--- src/rtl/compare_arbiter.sv ---
`default_nettype none
// ============================================================================
// Module      : compare_arbiter
// Description : Round-robin scheduler sharing one external equality
//               comparator among N requesters. A grant latches the winner's
//               operand pair, the comparator result is sampled one cycle
//               later and returned with a one-cycle one-hot ack.
//               Optional macro MISMATCH_CNT_EN adds a saturating 8-bit
//               mismatch counter output (mism_cnt).
// Revision    : 1.0  initial release
// ============================================================================
module compare_arbiter #(
  parameter int N = 4,
  parameter int W = 3
) (
  input  logic                   clk,
  input  logic                   reset,
  input  logic [N-1:0]           req,
  input  logic [N*W-1:0]         a_bus,
  input  logic [N*W-1:0]         b_bus,
  output logic [N-1:0]           ack,
  output logic                   eq,
  output logic                   busy,
  output logic [$clog2(N)-1:0]   gnt_id,
  output logic [W-1:0]           cmp_a,
  output logic [W-1:0]           cmp_b,
  input  logic                   cmp_eq
`ifdef MISMATCH_CNT_EN
  ,
  output logic [7:0]             mism_cnt
`endif
);

  localparam int PW = $clog2(N);

  typedef enum logic [1:0] {
    S_IDLE = 2'd0,
    S_CMP  = 2'd1,
    S_DONE = 2'd2
  } state_t;

  state_t         state_q, state_d;
  logic [PW-1:0]  ptr_q, ptr_d;
  logic [PW-1:0]  gnt_id_q, gnt_id_d;
  logic [W-1:0]   cmp_a_q, cmp_a_d;
  logic [W-1:0]   cmp_b_q, cmp_b_d;
  logic           eq_q, eq_d;
  logic           busy_q, busy_d;
  logic [N-1:0]   ack_q, ack_d;
`ifdef MISMATCH_CNT_EN
  logic [7:0]     mism_cnt_q, mism_cnt_d;
`endif

  logic           sel_found;
  logic [PW-1:0]  sel_idx;
  logic [W-1:0]   sel_a;
  logic [W-1:0]   sel_b;

  // Round-robin pick: first requester at or after ptr, wrapping modulo N.
  always_comb begin
    int            c;
    logic [PW-1:0] cand;
    sel_found = 1'b0;
    sel_idx   = '0;
    c         = 0;
    cand      = '0;
    for (int off = 0; off < N; off++) begin
      c = int'(ptr_q) + off;
      if (c >= N) c = c - N;
      cand = PW'(c);
      if (!sel_found && req[cand]) begin
        sel_found = 1'b1;
        sel_idx   = cand;
      end
    end
  end

  // Operand slice mux for the selected requester.
  always_comb begin
    sel_a = '0;
    sel_b = '0;
    for (int i = 0; i < N; i++) begin
      if (PW'(i) == sel_idx) begin
        sel_a = a_bus[i*W +: W];
        sel_b = b_bus[i*W +: W];
      end
    end
  end

  // Next-state and next-output logic for the IDLE -> CMP -> DONE sequence.
  always_comb begin
    state_d  = state_q;
    ptr_d    = ptr_q;
    gnt_id_d = gnt_id_q;
    cmp_a_d  = cmp_a_q;
    cmp_b_d  = cmp_b_q;
    eq_d     = eq_q;
    busy_d   = busy_q;
    ack_d    = '0;
`ifdef MISMATCH_CNT_EN
    mism_cnt_d = mism_cnt_q;
`endif
    case (state_q)
      S_IDLE: begin
        if (sel_found) begin
          gnt_id_d = sel_idx;
          cmp_a_d  = sel_a;
          cmp_b_d  = sel_b;
          busy_d   = 1'b1;
          state_d  = S_CMP;
        end
      end
      S_CMP: begin
        // Ack is registered so it is high for exactly the DONE cycle.
        eq_d    = cmp_eq;
        busy_d  = 1'b1;
        state_d = S_DONE;
        for (int i = 0; i < N; i++) begin
          ack_d[i] = (PW'(i) == gnt_id_q);
        end
      end
      S_DONE: begin
        // Winner moves to the back of the rotation.
        ptr_d   = (gnt_id_q == PW'(N-1)) ? '0 : gnt_id_q + PW'(1);
        busy_d  = 1'b0;
        state_d = S_IDLE;
`ifdef MISMATCH_CNT_EN
        if (!eq_q && (mism_cnt_q != 8'hFF)) mism_cnt_d = mism_cnt_q + 8'd1;
`endif
      end
      default: begin
        busy_d  = 1'b0;
        state_d = S_IDLE;
      end
    endcase
  end

  // State and registered outputs; reset drops any in-flight operation.
  always_ff @(posedge clk or posedge reset) begin
    if (reset) begin
      state_q  <= S_IDLE;
      ptr_q    <= '0;
      gnt_id_q <= '0;
      cmp_a_q  <= '0;
      cmp_b_q  <= '0;
      eq_q     <= 1'b0;
      busy_q   <= 1'b0;
      ack_q    <= '0;
`ifdef MISMATCH_CNT_EN
      mism_cnt_q <= 8'd0;
`endif
    end else begin
      state_q  <= state_d;
      ptr_q    <= ptr_d;
      gnt_id_q <= gnt_id_d;
      cmp_a_q  <= cmp_a_d;
      cmp_b_q  <= cmp_b_d;
      eq_q     <= eq_d;
      busy_q   <= busy_d;
      ack_q    <= ack_d;
`ifdef MISMATCH_CNT_EN
      mism_cnt_q <= mism_cnt_d;
`endif
    end
  end

  assign ack    = ack_q;
  assign eq     = eq_q;
  assign busy   = busy_q;
  assign gnt_id = gnt_id_q;
  assign cmp_a  = cmp_a_q;
  assign cmp_b  = cmp_b_q;
`ifdef MISMATCH_CNT_EN
  assign mism_cnt = mism_cnt_q;
`endif

endmodule
`default_nettype wire

--- config.mk ---
export PLATFORM = asap7
export DESIGN_NAME = compare_arbiter
export DESIGN_NICKNAME = d
export VERILOG_FILES = /design/src/rtl/compare_arbiter.sv
export SDC_FILE = /design/constraint.sdc
export NUM_CORES = 1
export LEC_CHECK = 0
export BUFFER_PORTS_ARGS = -buffer_cell BUFx4_ASAP7_75t_R
export CORE_MARGIN = 2.5
export CORE_UTILIZATION = 45
export CORNER = TC
export DETAILED_ROUTE_END_ITERATION = 12
export PLACE_DENSITY = 0.8
export SLEW_MARGIN = 20
export SYNTH_ARGS = -nofsm -noshare
export SYNTH_HDL_FRONTEND = slang
export SYNTH_SLANG_ARGS = --single-unit
--- constraint.sdc ---
# times in ps, capacitances in fF
create_clock -name clk -period 320 [get_ports clk]
set_input_delay 64 -clock clk [delete_from_list [all_inputs] [get_ports clk]]
set_output_delay 64 -clock clk [all_outputs]
set_load 10 [all_outputs]
After elaboration in Yosys (flattened, before gate mapping)
Index checks and enable logic that the tools add are counted.
{"block": "word_totals", "regBits": 18, "out_inout_bits": 14, "input_bits": 31}
{"block": "classes", "add_sub_neg": 8, "n_eq_ne": 10, "magnitude_cmp": 8, "mux": 34, "n_reduce_logical": 10}
{"cell": "two-way mux 3 bit", "n": 8}
{"cell": "two-way mux 2 bit", "n": 10}
{"cell": "less-than comparator 2 x 3 -> 1 bit (second input constant)", "n": 4}
{"cell": "greater-or-equal comparator 3 bit (second input constant)", "n": 3}
{"cell": "two-way mux 1 bit", "n": 9}
{"cell": "binary-select mux 1 bit (select 2 bit)", "n": 4}
{"cell": "equality test 2 bit (first input constant)", "n": 4}
{"cell": "subtractor 2 x 1 -> 2 bit (second input constant)", "n": 4}
{"cell": "adder 2 x 2 -> 3 bit (second input constant)", "n": 2}
{"cell": "zero test 2 bit", "n": 3}
{"cell": "equality test 1 x 2 -> 1 bit (first input constant)", "n": 2}
{"cell": "equality test 2 bit (second input constant)", "n": 2}
{"cell": "two-way mux 4 bit", "n": 1}
{"cell": "one-hot mux 2 bit (2 select lines)", "n": 1}
{"cell": "adder 2 x 1 -> 3 bit (second input constant)", "n": 1}
{"cell": "greater-or-equal comparator 2 x 3 -> 1 bit (second input constant)", "n": 1}
{"cell": "logical AND 1 bit", "n": 3}
{"cell": "zero test 1 bit", "n": 3}
{"cell": "adder 2 x 1 -> 2 bit (second input constant)", "n": 1}
{"cell": "equality test 2 x 1 -> 1 bit (second input constant)", "n": 1}
{"cell": "inequality test 2 bit (second input constant)", "n": 1}
{"cell": "one-hot mux 1 bit (2 select lines)", "n": 1}
{"cell": "AND reduction 2 bit", "n": 1}

Longest topological paths before layout
Gate-level depths: netlist of the first run.
{"block": "depth", "word_depth": 19, "ltp_mapped": 7}

Worst setup path after synthesis of the first run
OpenSTA, ideal clock, no wires.
{"block": "synth_timing", "path_type": "reg2reg", "from": "register ptr_q[1]", "to": "register cmp_b_q[2] (netlist: cmp_b[2])", "path_stages_with_launch": 8, "setup_slack_ps": 68.8, "arrival_ps": 242.5, "period_less_slack_ps": 251.2, "path_buffers": 2, "path_cell_list": "DFFASRHQNx1 BUFx6f AND3x1 AO221x1 OR3x1 BUFx6f AO21x1 AO221x1"}
{"block": "synth_via", "elab_chain_cells": 19}
{"element": "from (decl)", "line_no": "43", "rtl": "logic [PW-1:0] ptr_q, ptr_d;"}
{"element": "from (signal assigned)", "line_no": "154", "rtl": "ptr_q <= ptr_d;"}
{"element": "branches (longest 19 deep; another with adder 2 x 1 -> 3 bit)"}
{"element": "to (signal assigned)", "line_no": "157", "rtl": "cmp_b_q <= cmp_b_d;"}
{"element": "to (decl)", "line_no": "46", "rtl": "logic [W-1:0] cmp_b_q, cmp_b_d;"}
Parallel ways; which one is timed is not known. The select of a mux whose other input is x is not followed.
A chain may end at the register's enable or synchronous reset.

Worst setup path in the final report of the first run
{"block": "layout_timing", "from": "register ptr_q[0]", "to": "register cmp_b_q[1] (netlist: cmp_b[1])"}
Same word-level chain as after synthesis.

==> results of run 1 <==
-- sequential cells by signal, summed over array words and instances (netlist names) --
name	count
eq	1
state_q	2
gnt_id	2
busy	1
ack	4
cmp_b	3
ptr_q	2
cmp_a	3
-- metal layers --
metal,track usage (%),up-vias
M1,-,532
M2,7.300,707
M3,6.662,103
M4,3.135,22
M5,2.700,0
M6,0,0
M7,0,-
-- power groups by stage --
stage | Clock, mW | Sequential (mW) | Combinational, mW
6_report | 0.0279 | 0.135 | 0.294
5_1_grt | 0.0306 | 0.137 | 0.306
4_1_cts | 0.0282 | 0.135 | 0.296
3_5_place_dp | 0 | 0.136 | 0.296
3_3_place_gp | 0 | 0.136 | 0.293
2_1_floorplan | 0 | 0.127 | 0.245
-- cell type report --
| class | instances | area (um2) | area share (%) |
|---|---|---|---|
| multi-input cells | 73 | 7.655 | 34.00 |
| flip-flops and latches | 18 | 6.823 | 30.31 |
| inverters | 26 | 1.137 | 5.052 |
| clock buffers | 3 | 0.2187 | 0.9715 |
| repair buffers | 46 | 4.666 | 20.73 |
| well taps | 42 | 1.225 | 5.440 |
| tie cells | 18 | 0.7873 | 3.497 |
-- tightest hold or removal path, cell delays in order --
cell and delay (ps):
BUFx4 22, AOI21x1 12, AOI221x1 13
-- worst min-delay path by stage --
stage / startpoint / end / slack, ps / cells past startpoint
after floorplan: cmp_a[0] / cmp_a[0] / 63 / 1
after global placement: cmp_a[0] / cmp_a[0] / 67 / 1
after detailed placement: cmp_a[0] / cmp_a[0] / 67 / 1
after CTS: a_bus[0] / cmp_a[0] / 51 / 3
after global routing: a_bus[0] / cmp_a[0] / 49 / 3
final: a_bus[0] / cmp_a[0] / 51 / 3
-- synth_stat cells, drive strengths merged --
library cell	count	share of area [%]
INV	26	7.0
DFFASRHQN	18	42
AO21	16	8.6
OA211	15	11
BUF	7	4.0
NOR2	7	3.8
AND3	6	3.2
AO221	6	5.4
NAND2	6	3.2
OA21	6	3.8
OR3	3	1.6
OR4	2	1.3
AND2	1	0.54
AND4	1	0.63
AOI21	1	0.71
AOI221	1	1.3
OA31	1	1.3
TIEHI	1	0.27
XOR2	1	0.98
-- cell families (layout without fill, tap and decap cells) --
group | after synthesis | count (layout) | share of synthesized area (%)
xor gates and xnor gates | 1 | 1 | 0.9830
DFF | 18 | 18 | 41.82
buffers and inverters | 33 | 75 | 10.99
other | 1 | 18 | 0.2681
AOI/OAI and AO/OA | 46 | 46 | 31.72
and+or+nand+nor | 26 | 26 | 14.21
==> summary.txt, run 1 <==
Clock network
  • CTS tree: built
  • CTS root buffer: BUFx2
  • H-tree depth: 1
  • CTS buffer count: 3
  • Hold buffers post-CTS: 0
  • Post-CTS setup buffer count: 0
  • CTS max path bufs: 2
  • Worst skew pair latency: 44 ps
  • Cts repair resizes: 0
  • Clock transition at the registers of the reported paths: 29 ps
  • CTS sink cnt: 18

GRT
  • First-pass GRT wire length: 625 um
  • GRT Total Usage: 3.958%
  • Grt ovf: 0
  • Pin count of the biggest net entering global routing: 19
  • Vias in the first global route: 1287

Pwr
  • Sequential power share: 29.5%
  • P per Cell Area: 20260 nW/um2
  • Switching pwr: 217.5 uW
  • Maximum VDD drop: 5.479 mV
  • Clk pwr share: 6.1%
  • Comb power frac: 64.4%
  • Leakage: 15.65 nW
  • Final Total Pwr: 456.2 uW
  • Switch share: 47.68%
  • Int Power: 238.7 uW

STA
  • Skew final: 4.230 ps
  • RSZ-0062 raised after global routing: false
  • Final setup margin: 49.78 ps
  • # setup viols final: 0
  • Post-Route Setup TNS: 0 ps
  • Max-slew violation count: 0
  • Min Hold Slack: 51.35 ps
  • Final Critical Period: 270.2 ps
  • Max Clk Rate: 3701 MHz
  • Period utilization: 84.44%
  • Count of final hold-check violations: 0
  • Slew HR: 55.14%
  • Slew @ Worst Pin: 143.6 ps

Die
  • Die Y: 11.02 um
  • I/O Pins: 45
  • Row count: 21
  • Starting Density: 48.44%
  • Core area: 33.68 um2
  • Die width: 11.02 um
  • Die area: 121.5 um2

Synthesis
  • Synth cell types: 20
  • Yosys reg bits: 18
  • Avg Cell Area, Syn: 0.1305 um2
  • Synthesized area: 16.32 um2
  • Sequential share of the synthesized area: 41.82%
  • Cells after synthesis: 125
  • Yosys warning count: 1

Drt
  • Via count: 1364
  • Highest Signal Layer: M5
  • Post-Route WL: 392 um
  • Post-route ant nets: 0
  • DR DRC count: 0
  • WL M3: 164 um
  • TritonRoute pass-1 iters: 4
  • Via-per-instance ratio: 6.035
  • Drt wl/cell: 1.735 um
  • WL M4: 66 um
  • DRT iter0 DRCs: 76
  • M2 Wirelength: 128 um

Critical path
  • Crit path DAT: 296 ps
  • CP endpoint: cmp_b[1]
  • Required @ worst endpoint: 346 ps
  • Largest stage delay, worst path: 76 ps
  • R2R Path End: cmp_b[1]
  • Worst reg2reg path startpoint: ptr_q[0]
  • Crit Path Max Fanout: 12
  • R2R setup slack: 50 ps
  • Cell family with most CP delay: simple AND/OR/NAND/NOR gates
  • Critical path depth in cells: 5
  • CP bufs+invs: 1
  • CP Cell Sequence: INVx1, AND4x1, OR3x1, AO21x1, AO221x1
  • R2R cell count: 5
  • Class of the most critical setup path: reg -> reg
  • Crit path launch type: flop
  • Worst setup EP type: flop
  • Worst path slowest cell: DFFASRHQNx1
  • Worst Setup SP: ptr_q[0]

Hold path
  • Min-Delay Path Class: in -> reg

Final layout
  • Design area: 22.51 um2
  • Share of layout cells above drive strength 1: 39.67%
  • Post-Layout Cell Count: 226
  • Diode count: 0
  • Final Net Count: 217
  • Final design utilization: 66.84%
  • Most common cell after layout, fill and taps aside: BUFx4
  • Synthesis-to-finish area growth: 37.98%
  • Most frequent cells in the layout: 44 x BUFx4, 26 x INVx1, 18 x DFFASRHQNx1, 18 x TIEHIx1, 16 x AO21x1
  • # fillers: 196

Place
  • Placed Instances: 223
  • Dpl hpwl: 345.2 um
  • Final Wtd Congestion: 0.4835
  • Worst slack, placed: 41.72 ps
  • DP Area: 22.29 um2
  • Port buffer count: 44

Flow run
  • Total of max-cap violations: 0

Status
  • Status: complete, no violations
Note: power is estimated with default switching activity, not from simulation.
==> run 2, diff against run 1 <==
==> constraint.sdc (replaced) <==
# times in ps, capacitances in fF
create_clock -name clk -period 268 [get_ports clk]
set_input_delay 53.6 -clock clk [delete_from_list [all_inputs] [get_ports clk]]
set_output_delay 53.6 -clock clk [all_outputs]
set_load 10 [all_outputs]
==> summary.txt, run 2 (synthesis gave the netlist of run 1 again) <==
Status
  • Status: complete, no violations

STA
  • Period utilization: 97.31%
  • # setup viols final: 0
  • Count of final hold-check violations: 0
  • Post-Route Setup TNS: 0 ps
  • Slew HR: 55.28%
  • Final Critical Period: 260.8 ps
  • Max Clk Rate: 3834 MHz
  • Slew @ Worst Pin: 143.1 ps
  • Max-slew violation count: 0
  • Skew final: 4.082 ps
  • RSZ-0062 raised after global routing: false

Clock network
  • Post-CTS setup buffer count: 0
  • CTS root buffer: BUFx2
  • H-tree depth: 1
  • CTS buffer count: 3
  • CTS max path bufs: 2
  • Hold buffers post-CTS: 0
  • CTS tree: built
  • Clock transition at the registers of the reported paths: 28 ps
  • Worst skew pair latency: 43 ps
  • Cts repair resizes: 1
  • CTS sink cnt: 18

Critical path
  • R2R setup slack: 7 ps
  • Crit path launch type: flop
  • Crit Path Max Fanout: 12
  • Class of the most critical setup path: reg -> reg
  • Required @ worst endpoint: 306 ps
  • Crit path DAT: 299 ps
  • Worst setup EP type: flop

Final layout
  • # fillers: 203
  • Diode count: 0
  • Final Net Count: 218
  • Share of layout cells above drive strength 1: 40.54%
  • Most frequent cells in the layout: 44 x BUFx4, 26 x INVx1, 18 x DFFASRHQNx1, 18 x TIEHIx1, 16 x AO21x1
  • Synthesis-to-finish area growth: 38.61%
  • Sequential standard cell area: 6.823 um2
  • Number of flip-flops in the largest register: 4
  • Footprint of the multi-input gates: 7.669 um2
  • Post-Layout Cell Count: 227
  • Most common cell after layout, fill and taps aside: BUFx4
  • Final design utilization: 67.14%

Die
  • Die Y: 11.02 um
  • Starting Density: 48.44%
  • I/O Pins: 45
  • Die area: 121.5 um2
  • Row count: 21
  • Core area: 33.68 um2
  • Die width: 11.02 um

Place
  • Placed Instances: 224
  • Dpl hpwl: 354.9 um
  • Final Wtd Congestion: 0.4941
  • Port buffer count: 44

Pwr
  • Leakage: 15.78 nW
  • P per Cell Area: 24240 nW/um2
  • Maximum VDD drop: 6.868 mV

Drt
  • Post-Route WL: 394 um
  • DR DRC count: 0
  • DRT iter0 DRCs: 38
  • Via count: 1344
  • WL M3: 171 um
  • WL M4: 72 um
  • Post-route ant nets: 0
  • TritonRoute pass-1 iters: 3
  • Via-per-instance ratio: 5.921
  • M2 Wirelength: 121 um
  • Drt wl/cell: 1.736 um

GRT
  • GRT Total Usage: 3.913%
  • Grt ovf: 0
  • Vias in the first global route: 1307
  • Pin count of the biggest net entering global routing: 19
  • First-pass GRT wire length: 626 um

Flow run
  • Total of max-cap violations: 0

Hold path
  • Min-Delay Path Class: in -> reg
[run 2: cell types whose count changed in the layout (fill, tap and decap cells not counted)]
cell	before	now
OR3x1	3	2
BUFx3	2	3
OR3x2	0	1
[run 2: worst paths after layout]
path / startpoint / endpoint / cells after the start
setup / recovery: ptr_q[1] / cmp_b[0] / 5
hold / removal: a_bus[0] / cmp_a[0] / 3
setup reg to reg: ptr_q[1] / cmp_b[0] / 5
hold reg to reg: cmp_a[0] / cmp_a[0] / 1
max in group asynchronous: reset / gnt_id[0] / 2
min in group asynchronous: reset / cmp_a[1] / 2
[run 2: cell type report]
| cell class | instances | area share (%) |
|---|---|---|
| tie | 18 | 3.482 |
| timing repair buffer | 47 | 21.02 |
| clock buffer | 3 | 0.9671 |
| multi-input combinational | 73 | 33.91 |
| sequential | 18 | 30.17 |
| tap | 42 | 5.416 |
| inverter | 26 | 5.029 |
[run 2: power breakdown]
part	switching [mW]	total (mW)	internal, mW
sequential	0.0284	0.155	0.127
clock	0.0211	0.0328	0.0117
combinational	0.211	0.360	0.149
[run 2: critical path, cell delays in order (launching register included)]
cell and delay (ps):
DFFASRHQNx1 72, BUFx3 33, AO221x1 37, OR3x2 54, AO21x1 29, AO221x1 31
[run 2: through the flow]
stage / hold WS [ps] / total power, mW / worst slack, ps / instance area [um2]
after floorplan: 62.55 / 0.4443 / 16.79 / 17.06
after global placement: 66.37 / 0.5152 / 5.424 / 22.38
after detailed placement: 67.39 / 0.5203 / 2.195 / 22.38
after CTS: 41.13 / 0.5523 / 7.302 / 22.61
after global routing: 41.16 / 0.5688 / 1.363 / 22.61
final: 41.84 / 0.5482 / 7.197 / 22.61
[run 2: metal layers]
layer	vias to the layer above	track usage (%)	share of wire [%]
M2	690	6.847	31
M5	0	2.300	7.4
M7	-	0	0
M6	0	0	0
M3	100	7.111	43
M4	20	3.201	18
M1	534	-	-
==> run 3, diff against run 2 <==
--- a/config.mk
+++ b/config.mk
@@ -5,12 +5,13 @@
 export SDC_FILE = /design/constraint.sdc
 export NUM_CORES = 1
 export LEC_CHECK = 0
+export ABC_AREA = 1
 export BUFFER_PORTS_ARGS = -buffer_cell BUFx4_ASAP7_75t_R
 export CORE_MARGIN = 2.5
 export CORE_UTILIZATION = 45
 export CORNER = TC
 export DETAILED_ROUTE_END_ITERATION = 12
-export PLACE_DENSITY = 0.8
+export PLACE_DENSITY = 0.77
 export SLEW_MARGIN = 20
 export SYNTH_ARGS = -nofsm -noshare
 export SYNTH_HDL_FRONTEND = slang
==> summary.txt, run 3 <==
Critical path
  • R2R cell count: 13
  • Crit path DAT: 375 ps
  • Required @ worst endpoint: 296 ps
  • Worst path slowest cell: DFFASRHQNx1
  • CP Cell Sequence: BUFx3, NOR2x1, OAI21x1, NAND2x2, NOR2x2, NOR2x1, BUFx3, AOI21x1, BUFx6f, NAND3x1, NAND2x1, NOR2x1, AOI21x1
  • Crit Path Max Fanout: 11
  • Class of the most critical setup path: reg -> reg
  • Largest stage delay, worst path: 68 ps
  • Worst setup EP type: flop
  • Crit path launch type: flop
  • Crit-path most repeated cell: NOR2x1

Die
  • Die width: 12.09 um
  • Row count: 25
  • Core area: 47.39 um2
  • Die Y: 12.09 um
  • Die area: 146.1 um2
  • Starting Density: 47.69%
  • I/O Pins: 45

Synthesis
  • Yosys reg bits: 18
  • Synth cell types: 27
  • Cells after synthesis: 174
  • Ranking of synthesized cells by area: DFFASRHQNx1 30%, NOR2x1 9.7%, AOI21x1 7.2%
  • Sequential share of the synthesized area: 30.19%
  • Leading area contributor after synthesis: DFFASRHQNx1
  • Top-count cell post-synth: INVx1
  • Avg Cell Area, Syn: 0.1299 um2
  • Asr flop ratio synth: 100.0%
  • Primary FF master, synth: DFFASRHQNx1
  • Synth cell count leaders: 33 x INVx1, 25 x NOR2x1, 18 x DFFASRHQNx1
  • Yosys top cell area share: 30.19%
  • Synthesized area: 22.60 um2
  • Yosys warning count: 1

Final layout
  • Most common cell after layout, fill and taps aside: BUFx4
  • Final Net Count: 298
  • Design area: 32.60 um2
  • Synthesis-to-finish area growth: 44.26%
  • Final design utilization: 68.80%
  • Most frequent cells in the layout: 44 x BUFx4, 33 x INVx1, 25 x NOR2x1, 23 x BUFx3
  • Number of flip-flops in the largest register: 4
  • Share of layout cells above drive strength 1: 39.47%
  • Diode count: 0

STA
  • Final Critical Period: 347.0 ps
  • Slew @ Worst Pin: 148.3 ps
  • RSZ-0062 raised after global routing: true
  • Final setup margin: -78.96 ps
  • Max Clk Rate: 2882 MHz
  • Slew HR: 53.67%
  • Max-slew violation count: 0
  • Period utilization: 129.5%
  • Count of final hold-check violations: 0
  • # setup viols final: 9
  • Skew final: 3.871 ps

GRT
  • First-pass GRT wire length: 796 um
  • Grt ovf: 0
  • GRT Total Usage: 4.129%
  • Vias in the first global route: 1686
  • Pin count of the biggest net entering global routing: 19

Status
  • Violated checks: setup timing
  • Status: complete, but fails checks

Flow run
  • Total of max-cap violations: 0

Place
  • Port buffer count: 44
  • Final Wtd Congestion: 0.4991
  • DP Area: 31.58 um2
  • Worst slack, placed: -78.96 ps
  • Dpl hpwl: 424 um

Drt
  • Via count: 1653
  • DRT iter0 DRCs: 33
  • Post-route ant nets: 0
  • Drt wl/cell: 1.532 um
  • DR DRC count: 0
  • TritonRoute pass-1 iters: 2
  • Post-Route WL: 484 um
  • Via-per-instance ratio: 5.231

Hold path
  • Min-Delay Path Depth: 3
  • Min-Delay Path Class: in -> reg

Clock network
  • Worst skew pair latency: 45 ps
  • CTS root buffer: BUFx2
  • CTS buffer count: 3
  • H-tree depth: 1
  • CTS sink cnt: 18
  • Clock transition at the registers of the reported paths: 32 ps
  • CTS max path bufs: 2
  • CTS tree: built
-- run 3: cell types whose count changed after synthesis, moves of 5 or more --
cell     before  now
AO221x1       6    0
AOI21x1       1   14
OAI21x1       0    8
NAND2x2       0    7
NOR3x1        0   10
NAND3x1       0    9
OA21x2        6    1
AO21x1       16    6
OA211x2      15    0
NAND2x1       6   16
NOR2x1        7   25
INVx1        26   33
-- run 3: area by class of cell --
cell class | count | area, um2
Inverter | 35 | 1.575
Tie cell | 18 | 0.7873
Fill cell | 260 | 14.78
Sequential cell | 18 | 6.823
Multi-Input combinational cell | 116 | 13.89
Timing Repair Buffer | 75 | 7.669
Clock buffer | 4 | 0.3937
Tap cell | 50 | 1.458
-- run 3: repair_timing --
| item | 4_1_cts | 5_1_grt |
|---|---|---|
| hold buffers | 0 | 0 |
| resized for setup | 7 | 0 |
| setup endpoints to repair | 9 | 9 |
| pin swaps | 4 | 6 |
| cloned | 2 | 0 |
| setup buffers | 1 | 0 |
-- run 3: cells by family (layout without fill, tap and decap cells) --
family	after synthesis	in the layout	synth area share, %
buffers and inverters	39	114	9.484
other	1	18	0.1935
flip-flops	18	18	30.19
XOR/XNOR	3	3	2.194
AO/OA/AOI/OAI	29	29	14.13
AND/OR/NAND/NOR	84	84	43.81
-- run 3: metal layers --
| metal | share of wire (%) | vias up | track usage (%) | wire length [um] |
|---|---|---|---|---|
| M7 | 0 | - | 0 | 0 |
| M6 | 0 | 0 | 0 | 0 |
| M5 | 4.8 | 0 | 1.755 | 23 |
| M4 | 13 | 15 | 2.796 | 63 |
| M3 | 46 | 61 | 8.011 | 223 |
| M2 | 36 | 875 | 7.676 | 174 |
| M1 | - | 702 | - | - |
-- run 3: per-stage QoR --
stage          hold WS [ps]  instances  TNS (ps)
2_1_floorplan         61.50        191    -681.9
3_3_place_gp          69.54        309    -512.8
3_5_place_dp          70.47        309    -541.5
4_1_cts               32.03        316    -532.6
5_1_grt               31.27        316    -625.3
6_report              33.30        316    -527.1
-- run 3: final timing paths --
| path | slack, ps | from | end |
|---|---|---|---|
| worst max register to register | -79 | ptr_q[0] | cmp_b[0] |
| max in group asynchronous | 192 | reset | ack[2] |
| worst min-delay path | 33 | b_bus[0] | cmp_b[0] |
| worst min register to register | 69 | cmp_b[0] | cmp_b[0] |
| min in group asynchronous | 47 | reset | cmp_b[2] |
| worst max-delay path | -79 | ptr_q[0] | cmp_b[0] |
-- run 3: critical path, delay by kind of cell, from the launching register on --
kind	cells	cell delay [ps]
buffers and inverters	3	81
flip-flops	1	68
AO/OA/AOI/OAI	3	52
AND/OR/NAND/NOR	7	124
Power of run 3 is not shown: default switching activity piles up to over one toggle a cycle in this logic, so the estimate is an artifact.
